File: src/rtl/grey_seq_ctrl_if.sv
// Control and index bus between the Gray index sequencer and its driver.
// The slave modport belongs to grey_seq_ctrl; the master modport belongs to whatever drives it.
interface grey_seq_ctrl_if;
  logic       start;
  logic       stop;
  logic       dir;
  logic       wrap;
  logic       step_req;
  logic       step_ack;
  logic       load;
  logic [3:0] load_val;
  logic [3:0] idx;
  logic       valid;
  logic       busy;
  logic       tc;
  logic       done;
  logic [1:0] state_dbg;

  // Step handshake is four-phase. The master raises step_req. The slave advances once and raises step_ack.
  // step_ack stays high until step_req is seen low, and then the slave drops step_ack.
  // valid is a one-cycle strobe that qualifies a new idx value and has no back-pressure.
  modport master (
    output start, stop, dir, wrap, step_req, load, load_val,
    input  step_ack, idx, valid, busy, tc, done, state_dbg
  );

  modport slave (
    input  start, stop, dir, wrap, step_req, load, load_val,
    output step_ack, idx, valid, busy, tc, done, state_dbg
  );
endinterface

File: src/rtl/grey_seq_ctrl.sv
// Index sequencer for the Gray-code mapper: free-run, single-step, up/down, wrap/stop, and parallel load.
// Optional `GREY_SEQ_PRESCALE_EN slows RUN-mode advances to one every PRESCALE clocks.
module grey_seq_ctrl #(
  parameter logic [3:0] START    = 4'd0,
  parameter int         PRESCALE = 4
) (
  input logic            clk,
  input logic            rst,
  grey_seq_ctrl_if.slave bus
);

  typedef enum logic [1:0] {
    S_IDLE = 2'd0,
    S_RUN  = 2'd1,
    S_STEP = 2'd2,
    S_DONE = 2'd3
  } state_t;

  state_t     state_q, state_d;
  logic [3:0] idx_q, idx_d;
  logic       ack_q, ack_d;
  logic       valid_q, valid_d;
  logic       force_valid;
  logic       tc;
  logic [3:0] adv_idx;
  logic       run_tick;

  assign tc = bus.dir ? (idx_q == 4'd0) : (idx_q == 4'd15);

  // An advance saturates at the end value when wrap is off.
  always_comb begin
    adv_idx = idx_q;
    if (bus.wrap || !tc) begin
      adv_idx = bus.dir ? (idx_q - 4'd1) : (idx_q + 4'd1);
    end
  end

`ifdef GREY_SEQ_PRESCALE_EN
  logic [3:0] pre_q, pre_d;
  logic       pre_clr;

  assign run_tick = (pre_q == 4'(PRESCALE - 1));
  assign pre_clr  = bus.load || bus.stop || ((state_q != S_RUN) && (state_d == S_RUN));

  always_comb begin
    pre_d = pre_q;
    if (pre_clr) begin
      pre_d = 4'd0;
    end else if (state_q == S_RUN) begin
      pre_d = run_tick ? 4'd0 : (pre_q + 4'd1);
    end
  end

  always_ff @(posedge clk or posedge rst) begin
    if (rst) begin
      pre_q <= 4'd0;
    end else begin
      pre_q <= pre_d;
    end
  end
`else
  logic unused_prescale;
  assign unused_prescale = (PRESCALE != 0);
  assign run_tick        = 1'b1;
`endif

  always_comb begin
    state_d     = state_q;
    idx_d       = idx_q;
    ack_d       = ack_q;
    force_valid = 1'b0;
    if (bus.load) begin
      idx_d       = bus.load_val;
      state_d     = S_IDLE;
      ack_d       = 1'b0;
      force_valid = 1'b1;
    end else begin
      case (state_q)
        S_IDLE: begin
          // stop outranks start, so asserting both together leaves the FSM in IDLE.
          if (bus.stop) begin
            state_d = S_IDLE;
          end else if (bus.start) begin
            state_d = S_RUN;
          end else if (bus.step_req) begin
            idx_d   = adv_idx;
            ack_d   = 1'b1;
            state_d = S_STEP;
          end
        end
        S_RUN: begin
          if (bus.stop) begin
            state_d = S_IDLE;
          end else if (run_tick) begin
            if (!bus.wrap && tc) begin
              state_d = S_DONE;
            end else begin
              idx_d = adv_idx;
            end
          end
        end
        S_STEP: begin
          if (!bus.step_req) begin
            ack_d   = 1'b0;
            state_d = S_IDLE;
          end
        end
        S_DONE: begin
          // A restart reloads the starting end value, so valid is forced even when idx already holds it.
          if (!bus.stop && bus.start) begin
            idx_d       = bus.dir ? 4'd15 : 4'd0;
            state_d     = S_RUN;
            force_valid = 1'b1;
          end
        end
        default: state_d = S_IDLE;
      endcase
    end
    valid_d = force_valid || (idx_d != idx_q);
  end

  always_ff @(posedge clk or posedge rst) begin
    if (rst) begin
      state_q <= S_IDLE;
      idx_q   <= START;
      ack_q   <= 1'b0;
      valid_q <= 1'b0;
    end else begin
      state_q <= state_d;
      idx_q   <= idx_d;
      ack_q   <= ack_d;
      valid_q <= valid_d;
    end
  end

  assign bus.idx       = idx_q;
  assign bus.valid     = valid_q;
  assign bus.step_ack  = ack_q;
  assign bus.busy      = (state_q == S_RUN) || (state_q == S_STEP);
  assign bus.done      = (state_q == S_DONE);
  assign bus.tc        = tc;
  assign bus.state_dbg = state_q;

endmodule
File: src/flat_wrapper.sv
// flat-port wrapper written by rule: the top's interface ports become plain ports
module grey_seq_ctrl_flat 
#(
  parameter logic [3:0] START    = 4'd0,
  parameter int         PRESCALE = 4
)
  (clk, rst, bus_start, bus_stop, bus_dir, bus_wrap, bus_step_req, bus_load, bus_load_val, bus_step_ack, bus_idx, bus_valid, bus_busy, bus_tc, bus_done, bus_state_dbg);
  grey_seq_ctrl_if bus_i ();
  input logic clk;
  input logic rst;
  input wire logic [$bits(bus_i.start)-1:0] bus_start;
  input wire logic [$bits(bus_i.stop)-1:0] bus_stop;
  input wire logic [$bits(bus_i.dir)-1:0] bus_dir;
  input wire logic [$bits(bus_i.wrap)-1:0] bus_wrap;
  input wire logic [$bits(bus_i.step_req)-1:0] bus_step_req;
  input wire logic [$bits(bus_i.load)-1:0] bus_load;
  input wire logic [$bits(bus_i.load_val)-1:0] bus_load_val;
  output wire logic [$bits(bus_i.step_ack)-1:0] bus_step_ack;
  output wire logic [$bits(bus_i.idx)-1:0] bus_idx;
  output wire logic [$bits(bus_i.valid)-1:0] bus_valid;
  output wire logic [$bits(bus_i.busy)-1:0] bus_busy;
  output wire logic [$bits(bus_i.tc)-1:0] bus_tc;
  output wire logic [$bits(bus_i.done)-1:0] bus_done;
  output wire logic [$bits(bus_i.state_dbg)-1:0] bus_state_dbg;
  assign bus_i.start = bus_start;
  assign bus_i.stop = bus_stop;
  assign bus_i.dir = bus_dir;
  assign bus_i.wrap = bus_wrap;
  assign bus_i.step_req = bus_step_req;
  assign bus_i.load = bus_load;
  assign bus_i.load_val = bus_load_val;
  assign bus_step_ack = bus_i.step_ack;
  assign bus_idx = bus_i.idx;
  assign bus_valid = bus_i.valid;
  assign bus_busy = bus_i.busy;
  assign bus_tc = bus_i.tc;
  assign bus_done = bus_i.done;
  assign bus_state_dbg = bus_i.state_dbg;
  grey_seq_ctrl #(.START(START), .PRESCALE(PRESCALE)) u_core (.clk(clk), .rst(rst), .bus(bus_i));
endmodule
File: config.mk
export PLATFORM = asap7
export DESIGN_NAME = grey_seq_ctrl_flat
export DESIGN_NICKNAME = d
export VERILOG_FILES = /design/src/rtl/grey_seq_ctrl_if.sv /design/src/rtl/grey_seq_ctrl.sv /design/src/flat_wrapper.sv
export SDC_FILE = /design/constraint.sdc
export NUM_CORES = 1
export LEC_CHECK = 0
export BUFFER_PORTS_ARGS = -buffer_cell BUFx2_ASAP7_75t_R
export CORE_MARGIN = 1
export CORE_UTILIZATION = 35
export CORNER = BC
export DETAILED_ROUTE_END_ITERATION = 7
export MAX_ROUTING_LAYER = M5
export PLACE_DENSITY = 0.68
export SYNTH_ARGS = -nofsm -noshare
export SYNTH_HDL_FRONTEND = slang
export SYNTH_SLANG_ARGS = --single-unit
File: constraint.sdc
# times in ps, capacitances in fF
create_clock -name clk -period 246 [get_ports clk]
set_clock_uncertainty 15 [all_clocks]
set_input_delay 24.6 -clock clk [delete_from_list [all_inputs] [get_ports clk]]
set_output_delay 24.6 -clock clk [all_outputs]
set_load 5 [all_outputs]
Word-level counts from Yosys, hierarchy flattened:

Index checks and enable logic that the tools add are counted.

* add/sub/neg operators: 2
* equal/unequal tests: 12
* mux-type cells: 30
* reductions and logical operators: 13

Operators with widths (count)
* 4-bit two-way mux: 10
* 2-bit two-way mux: 8
* 3-bit inequality test (second input constant): 4
* 4-bit one-hot mux with 3 select lines: 1
* 1-bit two-way mux: 9
* 2-bit one-hot mux with 4 select lines: 1
* 5-bit inequality test (second input constant): 1
* 5-bit AND reduction: 1
* 4-bit by 1-bit adder with 4-bit output (second input constant): 1
* 2-bit equality test (second input constant): 2
* 4-bit equality test (second input constant): 1
* 4-bit logical NOT: 1
* 4-bit by 3-bit inequality test with 1-bit output (second input constant): 1
* 4-bit inequality test: 1
* 4-bit AND reduction: 1
* 4-bit by 1-bit subtractor with 4-bit output (second input constant): 1
* 1-bit logical NOT: 3
* 1-bit logical OR: 3
* 3-bit by 2-bit inequality test with 1-bit output (second input constant): 1
* 3-bit nonzero test: 1
* 2-bit by 1-bit equality test with 1-bit output (second input constant): 1
* 1-bit logical AND: 2
* 2-bit logical NOT: 1
* 1-bit one-hot mux with 2 select lines: 1

* register bits after elaboration: 8
* input port bits: 12
* output and inout bits: 11

Depth between registers and ports, before layout:

Gate-level depths: netlist (run 1).

* word-level depth: 12
* gate-level depth with buffers: 6
* gate-level depth less buffers: 5

Worst setup path before layout (run 1):

Ideal clock, no wire load.

* path kind: register -> register
* start point: register u_core.idx_q[2], in the netlist u_core.bus.idx[2]
* end point: register u_core.idx_q[1], in the netlist u_core.bus.idx[1]
* library setup time: 14.6 ps
* data arrival time: 175.7 ps
* required time: 216.4 ps
* setup slack: 40.7 ps
* cell stages (with the launch flop): 6
* period minus slack after synthesis: 205.3 ps
* cell sequence: DFFASRHQNx1 AND4x1 AO32x2 AO221x2 AO221x1 OA21x2

* longest elaborated chain between the ends: 10

RTL lines
* start, declared: line grey_seq_ctrl.sv:20 `logic [3:0] idx_q, idx_d;`
* start signal, assigned: line grey_seq_ctrl.sv:130 `idx_q <= idx_d;`
* 4-bit equality test or 4-bit logical NOT (tied branches): line grey_seq_ctrl.sv:28 `assign tc = bus.dir ? (idx_q == 4'd0) : (idx_q == 4'd15);`
* 1-bit two-way mux (*): line grey_seq_ctrl.sv:28
* 1-bit logical NOT: line grey_seq_ctrl.sv:33 `if (bus.wrap || !tc) begin`
* 1-bit logical OR: line grey_seq_ctrl.sv:33
* 4-bit two-way mux: line grey_seq_ctrl.sv:33
* 4-bit two-way mux: line grey_seq_ctrl.sv:85 `end else if (bus.step_req) begin`
* 4-bit two-way mux: line grey_seq_ctrl.sv:83 `end else if (bus.start) begin`
* 4-bit two-way mux: line grey_seq_ctrl.sv:81 `if (bus.stop) begin`
* 4-bit one-hot mux with 3 select lines (*): line grey_seq_ctrl.sv:78 `case (state_q)`
* 4-bit two-way mux (*): line grey_seq_ctrl.sv:72 `if (bus.load) begin`
* net u_core.idx_d[1]: line grey_seq_ctrl.sv:20

Mark *: on every way through the listed nets, which the timed path passes. The rest lies on a longest branch.
A chain may end at the register's enable or synchronous reset.

Worst setup path in the final report (run 1):

* start point: register u_core.idx_q[0], in the netlist u_core.bus.idx[0]
* end point: register u_core.idx_q[1], in the netlist u_core.bus.idx[1]

* longest elaborated chain between the ends: 10

RTL lines (line)
* parallel branches: the longest is 8 deep, another holds 4-bit by 1-bit adder with 4-bit output
* 4-bit one-hot mux with 3 select lines (*): grey_seq_ctrl.sv:78
* 4-bit two-way mux (*): grey_seq_ctrl.sv:72
* net u_core.idx_d[1]: grey_seq_ctrl.sv:20

Mark *: on every way through the listed nets, which the timed path passes.

==> run_results.csv, run 1 <==
group,metric,value,unit
outcome,result_of_the_run,"completed",
pwr,cellPowerDensity,11300,nW/um^2
drt,drtPass1Iterations,2,
yosys,synthCells,95,
worst_setup_path,worstSetupEndpointType,"flip-flop",
grt,globalRouteOverflowTotal,0,
yosys,postSynthAreaPerCell,0.123,sq um
cells_and_area,fin_nets,141,
cells_and_area,multi_input_area,6.97,sq um
sta,setup_tns,0,ps
grt,grt_pass1_vias,962,
sta,timing.final.setup_violations,0,
placement,instance_count_after_placement_with_tap_cells_included,162,
job,max-cap-violations,0,
sta,finalCriticalPeriod,221,ps
hold_path,kind_of_path_behind_the_tightest_hold_check,"primary input to asynchronous set/reset pin",
worst_setup_path,crit_family,"compound AO/OA/AOI/OAI gates",
sta,fin_crit_sh,89.8,%
yosys,cell_type_contributing_the_most_total_cell_area_after_synthesis,"DFFASRHQNx1",
drt,post_drt_via_cell_ratio,5.59,
clocking,clkTransAtPathRegs,13,ps
clocking,clockBufferDepth,2,
cells_and_area,instances_no_fill,169,
placement,gp_routability_congestion,0.523,
cells_and_area,ff_latch_area,3.03,sq um
placement,port_buffers,22,
grt,gr_usage_total,6.90,%
drt,vias,945,
cells_and_area,synthToLayoutAreaGrowth,25.8,%
drt,drcViolationCount,0,
yosys,synth_top_cells_by_area,"DFFASRHQNx1 (26%), AO21x1 (7.5%), BUFx6f (6.3%)",
worst_setup_path,crit_arrival,220,ps
clocking,cts_made_buffers,3,
grt,wire_length_of_the_first_global_routing_pass,402,um
sta,report.final.hold_viol_count,0,
sta,maxSlewHeadroom,79.5,%
drt,drt-initial-drc-count,28,
cells_and_area,layout.filler_cells,194,
floorplanning,initial_core_util,35.9,%
worst_setup_path,worst_path_max_delay_cell,"DFFASRHQNx1",
clocking,clk_root_buffer_cell,"BUFx2",
sta,finalMaxSlewViolations,0,
clocking,tritoncts_num_sinks,8,
placement,detailed_place.area,14.2,sq um
worst_setup_path,worst-setup-path-type,"flip-flop to flip-flop",
floorplanning,placement_rows,21,
cells_and_area,share_of_post_route_cells_with_drive_strength_above_1,40.2,%
drt,route.detailed.wl_per_inst,1.44,um
worst_setup_path,buffers_plus_inverters_on_the_worst_setup_path,1,
pwr,peakVddDrop,4120,uV
floorplanning,die_y,7.77,um
pwr,leakagePower,0.00726,uW
worst_setup_path,worst-path-max-fanout,5,
worst_setup_path,crit_path_cell_trace,"BUFx3, NOR3x1, AO32x2, AO221x2, AO221x1, OA21x2",
yosys,synth_top_area_share,26.0,%
sta,grt_setup_unrepaired,"false",
worst_setup_path,slowest_delay,56,ps
yosys,yosys_register_bits,8,
sta,fmaxAchievable,4.53,GHz
clocking,ctsHtreeMaxLevel,1,
floorplanning,fp.coreArea,32.5,sq um
worst_setup_path,crit_required,245,ps
clocking,ctsResizeCount,0,
yosys,synth-warning-count,1,
yosys,ys_types,28,
cells_and_area,finalInstanceArea,14.7,sq um
floorplanning,die_w,7.77,um
grt,grt_max_degree,15,
worst_setup_path,cp-start-kind,"flip-flop",
clocking,insertion_delay,28,ps
yosys,synth_seq_area_share,26.0,%
placement,dpl.hpwl,195,um
clocking,cts_tree,"done",
drt,totalWireLength,243,um
yosys,netlist_area,11.7,sq um
drt,postRouteAntennaNets,0,
cells_and_area,insertedDiodeCount,0,
floorplanning,ioPinCount,23,
sta,timing_worst_slew_pin_value,65.5,ps
floorplanning,fp.dieArea,60.4,sq um
layer usage:
layer  global-route usage, %  vias up  wire length (um)  part of all wire [%]
M1                         -      378                 -                     -
M2                      11.1      509                98                    40
M3                      11.1       43               121                    50
M4                     0.910       15                10                   4.1
M5                      2.62        0                13                   5.3
M6                         -        0                 0                     0
M7                         -        -                 0                     0
synth_stat cells:
cell,instances
BUFx3,2
NOR3x1,3
AOI21x1,3
AND3x1,3
AO32x2,1
AO32x1,3
OR3x1,4
AOI22x1,1
OR2x2,3
OA21x2,4
TIEHIx1,1
AND4x1,1
XOR2x2,1
NAND2x1,8
AO221x2,1
NAND3x1,1
XNOR2x2,4
BUFx6f,5
NOR2x1,4
AO31x2,1
AND2x2,2
AO21x1,10
OR3x2,1
INVx1,15
AO22x1,1
DFFASRHQNx1,8
AO221x1,3
INVx2,1
worst min-delay path, cell delays in order:
cell   delay (ps)
BUFx2          10
BUFx2          12
INVx1          22
report_power, final:
part           internal (uW)  leakage, uW  switching (uW)  total [uW]
combinational           38.9      0.00622            41.2        80.1
sequential              43.0     0.000908            7.79        50.8
clock                   16.4     0.000130            17.9        34.3
total                   98.3      0.00726            66.9         165
final timing paths:
kind,end,slack (ps),startpoint,cells after the start
max in group asynchronous,u_core.bus.state_dbg[1]$_DFFE_PP0P_,203,rst,3
min in group clk,u_core.bus.state_dbg[1]$_DFFE_PP0P_,4,bus_load,2
worst max-delay path,u_core.bus.idx[1]$_DFF_PP0_,25,u_core.bus.idx[0]$_DFF_PP0_,6
worst min register to register,u_core.bus.step_ack$_DFFE_PP0P_,36,u_core.bus.step_ack$_DFFE_PP0P_,2
worst min-delay path,u_core.bus.idx[3]$_DFF_PP0_,3,rst,3
worst max register to register,u_core.bus.idx[1]$_DFF_PP0_,25,u_core.bus.idx[0]$_DFF_PP0_,6
area by class of cell:
| type | count | share of cell area [%] |
|---|---|---|
| Timing Repair Buffer | 29 | 14.7 |
| Multi-Input combinational cell | 63 | 47.5 |
| Inverter | 16 | 4.87 |
| Tap cell | 42 | 8.35 |
| Tie cell | 8 | 2.39 |
| Clock buffer | 3 | 1.49 |
| Sequential cell | 8 | 20.7 |
cells by family (layout without fill, tap and decap cells):
family / count (synthesis) / after routing / synth area share, %
xor+xnor: 5 / 5 / 6.87
compound gates: 28 / 28 / 27.6
flops: 8 / 8 / 26.0
other cells: 1 / 8 / 0.375
simple gates: 30 / 30 / 25.2
buf+inv: 23 / 48 / 13.9
flip-flops by register name, indices dropped and copies added (netlist names):
register	count
u_core.bus.idx	4
u_core.bus.state_dbg	2
u_core.bus.step_ack	1
u_core.bus.valid	1
metrics by stage:
step / hold WS (ps) / setup WS, ps / utilization [%] / power [uW]
2_1_floorplan: 6.87 / 40.7 / - / 117
3_3_place_gp: 19.9 / 32.5 / 43.6 / 130
3_5_place_dp: 21.3 / 30.1 / 43.6 / 130
4_1_cts: 2.87 / 26.4 / 45.2 / 166
5_1_grt: 3.92 / 21.8 / 45.2 / 171
6_report: 2.77 / 25.0 / 45.2 / 165
repair_timing:
item,CTS,global route
hold buffers,4,0
hold endpoints to repair,11,0
setup buffers,0,0
cells in the final DEF (no fill, tap or decap), types with 2 or more instances in the layout:
master	n
OR2x2	3
AO32x1	3
DFFASRHQNx1	8
NOR3x1	3
BUFx3	3
XNOR2x2	4
INVx1	15
AO221x1	3
AND2x2	2
AND3x1	3
BUFx2	29
NAND2x1	8
AOI21x1	3
NOR2x1	4
AO21x1	10
OR3x1	4
OA21x2	4
TIEHIx1	8
Note: power is estimated with default switching activity, not from simulation.
==> inputs of run 2 (changes only) <==
--- a/config.mk
+++ b/config.mk
@@ -6,10 +6,13 @@
 export NUM_CORES = 1
 export LEC_CHECK = 0
 export BUFFER_PORTS_ARGS = -buffer_cell BUFx2_ASAP7_75t_R
+export CORE_ASPECT_RATIO = 0.6
 export CORE_MARGIN = 1
 export CORE_UTILIZATION = 35
 export CORNER = BC
+export CTS_CLUSTER_SIZE = 16
 export DETAILED_ROUTE_END_ITERATION = 7
+export GPL_TIMING_DRIVEN = 0
 export MAX_ROUTING_LAYER = M5
 export PLACE_DENSITY = 0.68
 export SYNTH_ARGS = -nofsm -noshare
==> run 2 against run 1 <==
- hold slack improved by 0.10 ps
- first-iteration DRC count up 36%
- combinational power rose by 7.1%
- sequential power shrank 5.1%
- core utilization grew 1.3 points
- register-to-register slack about the same
- maximum frequency is 0.31% higher
- final cell count down 4.7%
==> run_results.csv, run 2 (synthesis results as in run 1) <==
group,metric,value,unit
worst_setup_path,worst-path-max-fanout,10,
sta,maxSlewHeadroom,84.2,%
sta,timing_worst_slew_pin_value,50.5,ps
worst_setup_path,crit_path_cell_trace,"BUFx3, NOR3x1, AO32x2, NOR3x1, AO221x1, AO32x1",
floorplanning,die_y,6.47,um
grt,gr_usage_total,6.71,%
cells_and_area,instances_no_fill,161,
clocking,ctsHtreeMaxLevel,1,
sta,finalCriticalPeriod,220,ps
clocking,clockBufferDepth,2,
placement,instance_count_after_placement_with_tap_cells_included,154,
pwr,peakVddDrop,1570,uV
drt,totalWireLength,244,um
cells_and_area,commonest_non_fill_non_tap_cells_in_the_layout,"BUFx2 (27), INVx1 (15), AO21x1 (10)",
pwr,post-layout-total-power,168,uW
floorplanning,placement_rows,16,
worst_setup_path,worst_path_max_delay_cell,"DFFASRHQNx1",
drt,drcViolationCount,0,
placement,port_buffers,20,
worst_setup_path,worst-setup-path-type,"flip-flop to flip-flop",
clocking,clk_root_buffer_cell,"BUFx2",
cells_and_area,synthToLayoutAreaGrowth,27.5,%
floorplanning,ioPinCount,23,
floorplanning,fp.dieArea,61.2,sq um
drt,detailroute.wirelength.m4,23,um
outcome,result_of_the_run,"completed",
placement,detailed_place.area,14.4,sq um
sta,fin_crit_sh,89.5,%
job,max-cap-violations,0,
clocking,ctsHoldBuffers,4,
drt,vias,971,
cells_and_area,share_of_post_route_cells_with_drive_strength_above_1,41.1,%
worst_setup_path,crit_path_most_repeated_cell,"NOR3x1",
pwr,net-switching-power,67.2,uW
clocking,clkTransAtPathRegs,12,ps
clocking,insertion_delay,28,ps
clocking,cts_setup_buffers,0,
cells_and_area,final_common_cell,"BUFx2",
worst_setup_path,r2r_setup_slack,26,ps
drt,drtPass1Iterations,2,
pwr,combinationalPowerShare,51.1,%
cells_and_area,fin_nets,143,
grt,grt_max_degree,11,
cells_and_area,layout.filler_cells,174,
drt,m3_length,102,um
worst_setup_path,worstSetupEndpointType,"flip-flop",
cells_and_area,insertedDiodeCount,0,
cells_and_area,max_reg_flops,4,
pwr,sw_ratio,40.0,%
pwr,leakagePower,0.00800,uW
placement,gp_routability_congestion,0.583,
drt,drt-initial-drc-count,38,
worst_setup_path,cp-start-kind,"flip-flop",
sta,fmaxAchievable,4.54,GHz
worst_setup_path,crit_arrival,220,ps
pwr,cellPowerDensity,11300,nW/um^2
drt,post_drt_via_cell_ratio,6.03,
drt,m2_length,107,um
floorplanning,initial_core_util,36.5,%
cells_and_area,ff_latch_area,3.03,sq um
floorplanning,fp.coreArea,32.0,sq um
pwr,cellInternalPower,101,uW
worst_setup_path,slowest_delay,45,ps
clocking,cts_tree,"done",
sta,setup_tns,0,ps
hold_path,kind_of_path_behind_the_tightest_hold_check,"primary input to asynchronous set/reset pin",
sta,timing.final.setup_violations,0,
clocking,cts_made_buffers,3,
clocking,tritoncts_num_sinks,8,
drt,postRouteAntennaNets,0,
sta,finalMaxSlewViolations,0,
grt,globalRouteOverflowTotal,0,
worst_setup_path,buffers_plus_inverters_on_the_worst_setup_path,1,
sta,report.final.hold_viol_count,0,
grt,wire_length_of_the_first_global_routing_pass,390,um
sta,grt_setup_unrepaired,"false",
placement,dpl.hpwl,199,um
cells_and_area,finalInstanceArea,14.9,sq um
pwr,pwr-share-clk,20.3,%
floorplanning,die_w,9.45,um
clocking,ctsResizeCount,0,
grt,grt_pass1_vias,882,
drt,route.detailed.wl_per_inst,1.52,um
pwr,share_seq_of_total_power,28.7,%
cells_and_area,multi_input_area,6.97,sq um
worst_setup_path,crit_family,"compound AO/OA/AOI/OAI gates",
worst_setup_path,crit_required,246,ps
## run 2: cell types whose count changed in the layout (fill, tap and decap cells not counted), sizes merged
cell / change
BUF: +2
## run 2: layout make-up
| class | instances | share of cell area (%) |
|---|---|---|
| Timing Repair Buffer | 24 | 11.8 |
| Tap cell | 32 | 6.27 |
| Clock buffer | 3 | 1.47 |
| Inverter | 16 | 4.80 |
| Tie cell | 8 | 2.35 |
| Multi-Input combinational cell | 63 | 46.9 |
| Buffer | 7 | 6.08 |
| Sequential cell | 8 | 20.4 |
## run 2: metal layers
layer	track usage, %	share of wire (%)	up-vias
M1	-	-	382
M2	12.6	44	516
M3	8.31	42	57
M4	2.62	9.4	16
M5	1.95	4.1	0
M6	-	0	0
M7	-	0	-
## run 2: worst min-delay path, cell delays in order
cell   delay, ps
BUFx2         10
BUFx2         12
INVx1         21
## run 2: worst paths after layout
| kind | from | end | cells after the start |
|---|---|---|---|
| min in group clk | bus_load_val[2] | u_core.bus.idx[2]$_DFF_PP0_ | 3 |
| max in group asynchronous | rst | u_core.bus.idx[2]$_DFF_PP0_ | 3 |
| min | rst | u_core.bus.state_dbg[0]$_DFFE_PP0P_ | 3 |
| max reg2reg | u_core.bus.idx[0]$_DFF_PP0_ | u_core.bus.idx[3]$_DFF_PP0_ | 6 |
| min reg2reg | u_core.bus.step_ack$_DFFE_PP0P_ | u_core.bus.step_ack$_DFFE_PP0P_ | 2 |
| max | u_core.bus.idx[0]$_DFF_PP0_ | u_core.bus.idx[3]$_DFF_PP0_ | 6 |
## run 2: through the flow
step	hold slack [ps]	util, %	setup WS [ps]
6_report	2.87	46.5	25.7
2_1_floorplan	6.87	-	40.7
5_1_grt	3.53	46.5	21.9
4_1_cts	3.29	46.5	28.3
3_3_place_gp	20.5	44.9	31.1
3_5_place_dp	20.9	44.9	29.8
## run 2: power by group through the flow
stage                     registers, uW  clock network [uW]  logic, uW
after floorplan                    48.2                   0       69.1
after global placement             48.8                   0       83.8
after detailed placement           48.9                   0       84.3
after CTS                          48.2                34.6       85.9
after global routing               48.4                36.2       88.9
final                              48.2                34.1       85.8
==> inputs of run 3 (changes only) <==
--- a/config.mk
+++ b/config.mk
@@ -10,10 +10,9 @@
 export CORE_MARGIN = 1
 export CORE_UTILIZATION = 35
 export CORNER = BC
-export CTS_CLUSTER_SIZE = 16
+export CTS_CLUSTER_SIZE = 24
 export DETAILED_ROUTE_END_ITERATION = 7
 export GPL_TIMING_DRIVEN = 0
-export MAX_ROUTING_LAYER = M5
 export PLACE_DENSITY = 0.68
 export SYNTH_ARGS = -nofsm -noshare
 export SYNTH_HDL_FRONTEND = slang
==> run 3 against run 2 <==
- final area stayed put
- largest cell class unchanged
- register-to-register slack hardly changed
- sequential power hardly changed
- largest power group unchanged
- routed wire length is 0.41% higher
- combinational power hardly changed
- worst setup slack worse by 0.45 ps
- critical endpoint unchanged
- via count is 2.7% higher
- power hardly changed
- global-route usage is 1.6 points lower
- maximum frequency is 0.21% lower
- hold slack worse by 0.057 ps
- highest routed layer unchanged
==> run_results.csv, run 3 (synthesis results as in run 1) <==
group,metric,value,unit
outcome,result_of_the_run,"completed",
cells_and_area,instances_no_fill,161,
job,max-cap-violations,0,
cells_and_area,share_of_post_route_cells_with_drive_strength_above_1,41.1,%
cells_and_area,final_common_cell,"BUFx2",
drt,m2_length,100,um
sta,finalMaxSlewViolations,0,
clocking,cts_tree,"done",
grt,wire_length_of_the_first_global_routing_pass,388,um
cells_and_area,fin_nets,143,
cells_and_area,synthToLayoutAreaGrowth,27.5,%
pwr,peakVddDrop,1570,uV
drt,post_drt_via_cell_ratio,6.19,
drt,vias,997,
sta,grt_setup_unrepaired,"false",
worst_setup_path,cp-startpoint,"u_core.bus.idx[2]$_DFF_PP0_",
grt,m2_usage,12.1,%
clocking,ctsResizeCount,0,
sta,setup_tns,0,ps
sta,finalCriticalPeriod,221,ps
floorplanning,die_w,9.45,um
pwr,leakagePower,0.00800,uW
clocking,clockBufferDepth,2,
sta,timing_worst_slew_pin_value,50.6,ps
floorplanning,fp.coreArea,32.0,sq um
floorplanning,fp.dieArea,61.2,sq um
clocking,cts_made_buffers,3,
worst_setup_path,r2r-start,"u_core.bus.idx[2]$_DFF_PP0_",
drt,route.detailed.wl_per_inst,1.52,um
drt,drcViolationCount,0,
pwr,cellPowerDensity,11300,nW/um^2
floorplanning,placement_rows,16,
cells_and_area,ff_latch_area,3.03,sq um
grt,global_route.peak_usage_layer,"M2",
drt,totalWireLength,245,um
pwr,post-layout-total-power,168,uW
grt,globalRouteOverflowTotal,0,
placement,dpl.hpwl,199,um
sta,maxSlewHeadroom,84.2,%
grt,grt_max_degree,11,
placement,port_buffers,20,
sta,timing.final.setup_violations,0,
placement,gp_routability_congestion,0.531,
cells_and_area,max_reg_flops,4,
worst_setup_path,worst-path-max-fanout,5,
worst_setup_path,crit_required,246,ps
drt,drt-initial-drc-count,47,
worst_setup_path,cp-start-kind,"flip-flop",
floorplanning,die_y,6.47,um
clocking,clk_root_buffer_cell,"BUFx2",
floorplanning,initial_core_util,36.5,%
worst_setup_path,crit_arrival,221,ps
drt,drtPass1Iterations,2,
clocking,tritoncts_num_sinks,8,
hold_path,kind_of_path_behind_the_tightest_hold_check,"primary input to asynchronous set/reset pin",
sta,report.final.hold_viol_count,0,
sta,fin_crit_sh,89.7,%
grt,groute.layer.m3.usage,8.41,%
grt,gr_usage_total,5.14,%
cells_and_area,commonest_non_fill_non_tap_cells_in_the_layout,"BUFx2 (27), INVx1 (15), AO21x1 (10)",
cells_and_area,final_cell_utilization_of_the_core,46.5,%
worst_setup_path,worstSetupEndpointType,"flip-flop",
clocking,ctsHtreeMaxLevel,1,
placement,instance_count_after_placement_with_tap_cells_included,154,
grt,grt.m4_usage,3.16,%
cells_and_area,multi_input_area,6.97,sq um
drt,postRouteAntennaNets,0,
drt,detailroute.wirelength.m4,30,um
floorplanning,ioPinCount,23,
clocking,insertion_delay,28,ps
clocking,clkTransAtPathRegs,12,ps
cells_and_area,layout.filler_cells,174,
worst_setup_path,worst-setup-path-type,"flip-flop to flip-flop",
grt,grt_pass1_vias,886,
cells_and_area,insertedDiodeCount,0,
sta,fmaxAchievable,4.53,GHz
drt,m3_length,104,um
[run 3: final cells by class]
class                   count  area share (%)
plain buffers               7            6.08
multi-input cells          63            46.9
tie cells                   8            2.35
inverters                  16            4.80
well taps                  32            6.27
clock buffers               3            1.47
flip-flops and latches      8            20.4
repair buffers             24            11.8
[run 3: worst max-delay path, stage by stage (launching register included)]
cell         delay, ps
DFFASRHQNx1         59
AND4x1              26
AO32x2              34
NOR3x1              23
AO221x1             29
AO32x1              20
[run 3: worst paths after layout]
check	to	slack, ps	cells past startpoint
worst max-delay path	u_core.bus.idx[3]$_DFF_PP0_	25	5
worst min-delay path	u_core.bus.state_dbg[0]$_DFFE_PP0P_	3	3
worst max register to register	u_core.bus.idx[3]$_DFF_PP0_	25	5
worst min register to register	u_core.bus.step_ack$_DFFE_PP0P_	35	2
max in group asynchronous	u_core.bus.idx[1]$_DFF_PP0_	204	3
min in group clk	u_core.bus.idx[2]$_DFF_PP0_	6	3
[run 3: where the power goes]
part	leakage [uW]	internal, uW	switching, uW	total (uW)
sequential	0.000908	43.0	5.21	48.2
clock	0.000130	16.4	17.8	34.2
combinational	0.00696	41.5	44.3	85.8
[run 3: what timing repair did]
item,CTS,global route
setup buffers,0,0
endpoints found under the hold margin,11,0
hold buffers,4,0
setup endpoints to repair,0,0
[run 3: metrics by stage]
stage | area, sq um | setup WS [ps] | hold WS (ps)
after floorplan | 12.0 | 40.7 | 6.87
after global placement | 14.4 | 31.1 | 20.5
after detailed placement | 14.4 | 29.8 | 20.8
after CTS | 14.9 | 28.3 | 3.30
after global routing | 14.9 | 21.9 | 3.53
final | 14.9 | 25.3 | 2.81
[run 3: routing by layer]
layer  part of all wire [%]  vias up
M1                        -      382
M2                       41      540
M3                       42       59
M4                       12       16
M5                      3.7        0
M6                        0        0
M7                        0        -
